<file path="src/rtl/param_cascade_counter_if.sv">
// Control and status bundle for param_cascade_counter.
// The master drives the controls and the slave (the counter) drives the status outputs.
interface param_cascade_counter_if #(
  parameter int unsigned DIGITS  = 2,
  parameter int unsigned DIGIT_W = 4
);
  logic                        enable;
  logic                        up_dn;
  logic                        load;
  logic [DIGITS*DIGIT_W-1:0]   load_val;
  logic                        oneshot;
  logic [DIGITS*DIGIT_W-1:0]   count;
  logic [DIGITS-1:0]           rco;
  logic                        tc;
  logic                        wrap;
  logic                        done;

  modport master (
    output enable, up_dn, load, load_val, oneshot,
    input  count, rco, tc, wrap, done
  );

  modport slave (
    input  enable, up_dn, load, load_val, oneshot,
    output count, rco, tc, wrap, done
  );
endinterface

</file>
<file path="src/rtl/param_cascade_counter.sv">
// Cascaded modulo-MODULUS digit counter with exposed per-stage carries.
// Supports up/down counting, parallel load with clamp, one-shot stop, and a wrap pulse.
module param_cascade_counter #(
  parameter int unsigned DIGITS  = 2,
  parameter int unsigned DIGIT_W = 4,
  parameter int unsigned MODULUS = 16
) (
  input  logic                  clk,
  input  logic                  reset,
  param_cascade_counter_if.slave bus
);

  localparam int unsigned        CNT_W = DIGITS * DIGIT_W;
  localparam logic [DIGIT_W-1:0] TOP_V = DIGIT_W'(MODULUS - 1);

  logic [DIGIT_W-1:0] digit_q [DIGITS];
  logic [DIGIT_W-1:0] digit_d [DIGITS];
  logic [DIGITS-1:0]  rco_c;
  logic [DIGITS-1:0]  adv_c;
  logic               carry_c;
  logic               term_c;
  logic               tc_c;
  logic               halt_c;
  logic [DIGIT_W-1:0] fld_c;
  logic [CNT_W-1:0]   count_c;
  logic               wrap_q, wrap_d;
  logic               done_q, done_d;

  function automatic logic [DIGIT_W-1:0] step_digit(input logic [DIGIT_W-1:0] d,
                                                    input logic               up);
    if (up) return (d == TOP_V) ? '0 : d + DIGIT_W'(1);
    return (d == '0) ? TOP_V : d - DIGIT_W'(1);
  endfunction

  // Ripple chain: carry into stage i is enable AND every lower stage at terminal.
  // Reset gates the chain so rco/tc read 0 while the counter is held in reset.
  always_comb begin
    rco_c   = '0;
    adv_c   = '0;
    term_c  = 1'b0;
    carry_c = bus.enable & reset;
    for (int i = 0; i < DIGITS; i++) begin
      term_c   = bus.up_dn ? (digit_q[i] == TOP_V) : (digit_q[i] == '0);
      adv_c[i] = carry_c;
      carry_c  = carry_c & term_c;
      rco_c[i] = carry_c;
    end
  end

  assign tc_c   = rco_c[DIGITS-1];
  assign halt_c = bus.oneshot & tc_c;

  // Next state: load beats counting; a held one-shot freezes every stage.
  always_comb begin
    for (int i = 0; i < DIGITS; i++) digit_d[i] = digit_q[i];
    fld_c  = '0;
    wrap_d = 1'b0;
    done_d = done_q;
    if (bus.load) begin
      for (int i = 0; i < DIGITS; i++) begin
        fld_c      = bus.load_val[i*DIGIT_W +: DIGIT_W];
        digit_d[i] = (32'(fld_c) >= MODULUS) ? TOP_V : fld_c;
      end
      done_d = 1'b0;
    end else begin
      for (int i = 0; i < DIGITS; i++) begin
        if (adv_c[i] && !halt_c) digit_d[i] = step_digit(digit_q[i], bus.up_dn);
      end
      wrap_d = tc_c & ~bus.oneshot;
      if (halt_c) done_d = 1'b1;
    end
  end

  always_ff @(posedge clk or negedge reset) begin
    if (!reset) begin
      for (int i = 0; i < DIGITS; i++) digit_q[i] <= '0;
      wrap_q <= 1'b0;
      done_q <= 1'b0;
    end else begin
      for (int i = 0; i < DIGITS; i++) digit_q[i] <= digit_d[i];
      wrap_q <= wrap_d;
      done_q <= done_d;
    end
  end

  always_comb begin
    count_c = '0;
    for (int i = 0; i < DIGITS; i++) count_c[i*DIGIT_W +: DIGIT_W] = digit_q[i];
  end

  assign bus.count = count_c;
  assign bus.rco   = rco_c;
  assign bus.tc    = tc_c;
  assign bus.wrap  = wrap_q;
  assign bus.done  = done_q;

endmodule
</file>
<file path="src/flat_wrapper.sv">
// flat-port wrapper written by rule: the top's interface ports become plain ports
module param_cascade_counter_flat 
#(
  parameter int unsigned DIGITS  = 2,
  parameter int unsigned DIGIT_W = 4,
  parameter int unsigned MODULUS = 16
)
  (clk, reset, bus_enable, bus_up_dn, bus_load, bus_load_val, bus_oneshot, bus_count, bus_rco, bus_tc, bus_wrap, bus_done);
  param_cascade_counter_if #(.DIGITS(DIGITS), .DIGIT_W(DIGIT_W)) bus_i ();
  input  logic clk;
  input  logic reset;
  input wire logic [$bits(bus_i.enable)-1:0] bus_enable;
  input wire logic [$bits(bus_i.up_dn)-1:0] bus_up_dn;
  input wire logic [$bits(bus_i.load)-1:0] bus_load;
  input wire logic [$bits(bus_i.load_val)-1:0] bus_load_val;
  input wire logic [$bits(bus_i.oneshot)-1:0] bus_oneshot;
  output wire logic [$bits(bus_i.count)-1:0] bus_count;
  output wire logic [$bits(bus_i.rco)-1:0] bus_rco;
  output wire logic [$bits(bus_i.tc)-1:0] bus_tc;
  output wire logic [$bits(bus_i.wrap)-1:0] bus_wrap;
  output wire logic [$bits(bus_i.done)-1:0] bus_done;
  assign bus_i.enable = bus_enable;
  assign bus_i.up_dn = bus_up_dn;
  assign bus_i.load = bus_load;
  assign bus_i.load_val = bus_load_val;
  assign bus_i.oneshot = bus_oneshot;
  assign bus_count = bus_i.count;
  assign bus_rco = bus_i.rco;
  assign bus_tc = bus_i.tc;
  assign bus_wrap = bus_i.wrap;
  assign bus_done = bus_i.done;
  param_cascade_counter #(.DIGITS(DIGITS), .DIGIT_W(DIGIT_W), .MODULUS(MODULUS)) u_core (.clk(clk), .reset(reset), .bus(bus_i));
endmodule
</file>
<file path="config.mk">
export PLATFORM = ihp-sg13g2
export DESIGN_NAME = param_cascade_counter_flat
export DESIGN_NICKNAME = d
export VERILOG_FILES = /design/src/rtl/param_cascade_counter_if.sv /design/src/rtl/param_cascade_counter.sv /design/src/flat_wrapper.sv
export SDC_FILE = /design/constraint.sdc
export NUM_CORES = 1
export LEC_CHECK = 0
export BUFFER_PORTS_ARGS = -buffer_cell sg13g2_buf_2
export CORE_AREA = 18 18 81 84
export CTS_CLUSTER_DIAMETER = 30
export CTS_CLUSTER_SIZE = 5
export DETAILED_ROUTE_END_ITERATION = 12
export DIE_AREA = 0 0 99 102
export PLACE_DENSITY = 0.63
export SYNTH_ARGS = -nofsm -noshare
export SYNTH_HDL_FRONTEND = slang
export SYNTH_SLANG_ARGS = --single-unit
</file>
<file path="constraint.sdc">
create_clock -name clk -period 1.76 [get_ports clk]
set_input_delay 0.176 -clock clk [delete_from_list [all_inputs] [get_ports clk]]
set_output_delay 0.176 -clock clk [all_outputs]
set_load 0.05 [all_outputs]
</file>
==> metrics <==
status finished, final reports clean; post-place setup slack 0.431 ns; Skew-Pair Late Insertion Delay about 0.16 ns; Die ar. just over 10000 um2; R2R cell count 6; Well-Tap Cells 0; max-cap viol count 0; Final Setup Violations 0; Min Hold Slack 0.158 ns; Cell Pwr Density 372 nW/um2; vias post-DR 655; Final Core Density 0.384; share of layout cells above drive strength 1 0.303; Tightest Pin Transition 0.330 ns; DR WL/cell 23.8 um; chip width 99 um; sequential share of the synthesized area 0.371; worst setup path class flop to primary output; CTS Buffer Depth 2; final wirelength 2.59 mm; DRT antenna net count 0; gpl congestion 0.511; # resized after CTS 0; syn avg cell area 16.5 um2; antenna violations before repair 0; Starting Density 0.329; switching share of power 0.262; vias in the first global route 650; Synth Register Bits 10; crit path launch type flop; Arr. time, crit path about 1.3 ns; worst setup margin 0.318 ns; Hold-fix buffers, CTS 0; internal power 0.422 mW; RSZ-0062 raised after global routing false; Hold Path Class input pin to flop; drt initial violations 75; sum of negative setup slack 0 ns; CTS sink cnt 10; total congestion overflow 0; fin crit period 1.44 ns; Reg power frac 0.605; Comb pwr share 0.256; RR Endpoint u_core.bus.count[1]; site row count 17; n_diodes 0; wire length of the first global-routing pass roughly 4.2 mm; DP HPWL roughly 2.1 mm; Synth Instances 80; Critical Path Sink Type primary output; Yosys Warn Count 1; clock transition at the registers of the reported paths 0.06 ns; io pins 27; P_sw between 0.15 and 0.2 mW; Cell Area, Synth 1320 um2; gr usage total 0.0383; input/output buffers 26; core area 4010 um2; drc violations 0; Slew Limit Fails 0; CP endpoint bus_tc; total setup buffers inserted after CTS 0; Fin. Hold Viols 0; die height 102 um; max-fanout violation count 0; maximum vdd drop 1.27 mV; CTS tree done; f_max a little under 0.7 GHz; min-delay src bus_oneshot; clk_skew 0.000613 ns; Area Overhead vs Synth 16.5%; critical path peak fanout 7; syn_nets 94; Slew Limit Headroom 0.868; nets@finish roughly 130; H-Tree Depth 1; Num CTS Buffers 3; Vias/cell 6.01; Leak Pwr 161 nW; worst setup path startpoint u_core.bus.count[0]; DRT Pass-1 Iters 4; largest net degree at the start of global routing 9; share of power burned in the clock network 0.139; final critical-path share of the clock period 0.819; Crit path required time 1.58 ns; synth unique cells 26; worst r2r src u_core.bus.count[0]; flop2flop setup slack roughly 0.52 ns; root buffer cell buf_2
-- worst max-delay path, stage by stage, from the launching register on --
cell and delay, ns:
dfrbpq_1 0.22, buf_1 0.17, nand4_1 0.17, mux2_2 0.20, nor3_2 0.15, buf_2 0.19
-- how the worst min path moves through the flow --
stage                           end  depth (start not counted)
floorplan           u_core.bus.wrap                          1
global placement    u_core.bus.done                          2
detailed placement  u_core.bus.done                          2
CTS                 u_core.bus.wrap                          2
global route        u_core.bus.wrap                          2
finish              u_core.bus.wrap                          2
-- synth_stat cells --
cell,number,area (um2)
nor2_1,3,21.8
nand2_1,4,29.0
mux2_1,7,127
xor2_1,3,43.5
or4_1,2,29.0
a22oi_1,2,21.7
nor2b_1,2,18.1
a21oi_1,2,18.1
o21ai_1,8,72.6
or2_1,2,18.1
dfrbpq_1,10,490
nor3_2,1,16.3
nand3_1,3,27.2
nor3_1,2,18.1
mux2_2,1,20.0
nand2b_1,1,9.07
and2_1,2,18.1
buf_4,2,29.0
nor4_1,2,21.8
xnor2_1,7,102
buf_1,3,21.8
buf_8,2,47.2
and4_2,1,16.3
inv_1,1,5.44
and4_1,1,14.5
nand4_1,6,65.3
-- power by group through the flow --
| stage | Sequential (mW) | Combinational, mW | Clock (mW) |
|---|---|---|---|
| floorplan | 0.385 | 0.0747 | 0 |
| global placement | 0.352 | 0.145 | 0 |
| detailed placement | 0.352 | 0.147 | 0 |
| CTS | 0.347 | 0.148 | 0.0829 |
| global route | 0.350 | 0.158 | 0.0926 |
| finish | 0.347 | 0.146 | 0.0795 |
-- routing by layer --
metal	track usage	routed length, um	up-vias
Metal4	0	77	0
Metal2	0.0992	1330	280
Metal1	-	-	353
Metal3	0.0580	1190	22
Metal5	0	0	-
-- registers in the layout (all words and copies together) (netlist names) --
signal            cells
u_core.bus.wrap       1
u_core.bus.count      8
u_core.bus.done       1
-- placed cells by master, fill, tap and decap left out --
| cell | count |
|---|---|
| and2_1 | 2 |
| nor3_2 | 1 |
| buf_1 | 6 |
| nand3_1 | 3 |
| nand2b_1 | 1 |
| xnor2_1 | 7 |
| nand2_1 | 4 |
| a21oi_1 | 2 |
| mux2_1 | 7 |
| nor2b_1 | 2 |
| buf_2 | 30 |
| mux2_2 | 1 |
| or2_1 | 2 |
| a22oi_1 | 2 |
| and4_1 | 1 |
| nor2_1 | 3 |
| dfrbpq_1 | 10 |
| or4_1 | 2 |
| nor3_1 | 2 |
| and4_2 | 1 |
| nor4_1 | 2 |
| inv_1 | 1 |
| nand4_1 | 6 |
| xor2_1 | 3 |
| o21ai_1 | 8 |
-- layout make-up --
class | instances | area, um2
sequential | 10 | 490
inverter | 1 | 5.44
fill | 263 | 2470
multi-input combinational | 62 | 728
clock buffer | 3 | 27.2
timing repair buffer | 33 | 288
-- stage by stage --
step | instances | cell area [um2] | power (mW)
detailed placement | 106 | 1510 | 0.499
floorplan | 80 | 1320 | 0.460
global placement | 106 | 1510 | 0.497
CTS | 109 | 1540 | 0.577
finish | 109 | 1540 | 0.573
global route | 109 | 1540 | 0.601
-- logic make-up after synthesis --
logic type / after synthesis / share of synthesized area
buffers and inverters: 8 / 0.0783
DFF: 10 / 0.371
muxes: 8 / 0.111
AOI/OAI and AO/OA: 12 / 0.0851
xor gates and xnor gates: 10 / 0.110
and+or+nand+nor: 32 / 0.245
Note: power is estimated with default switching activity, not from simulation.
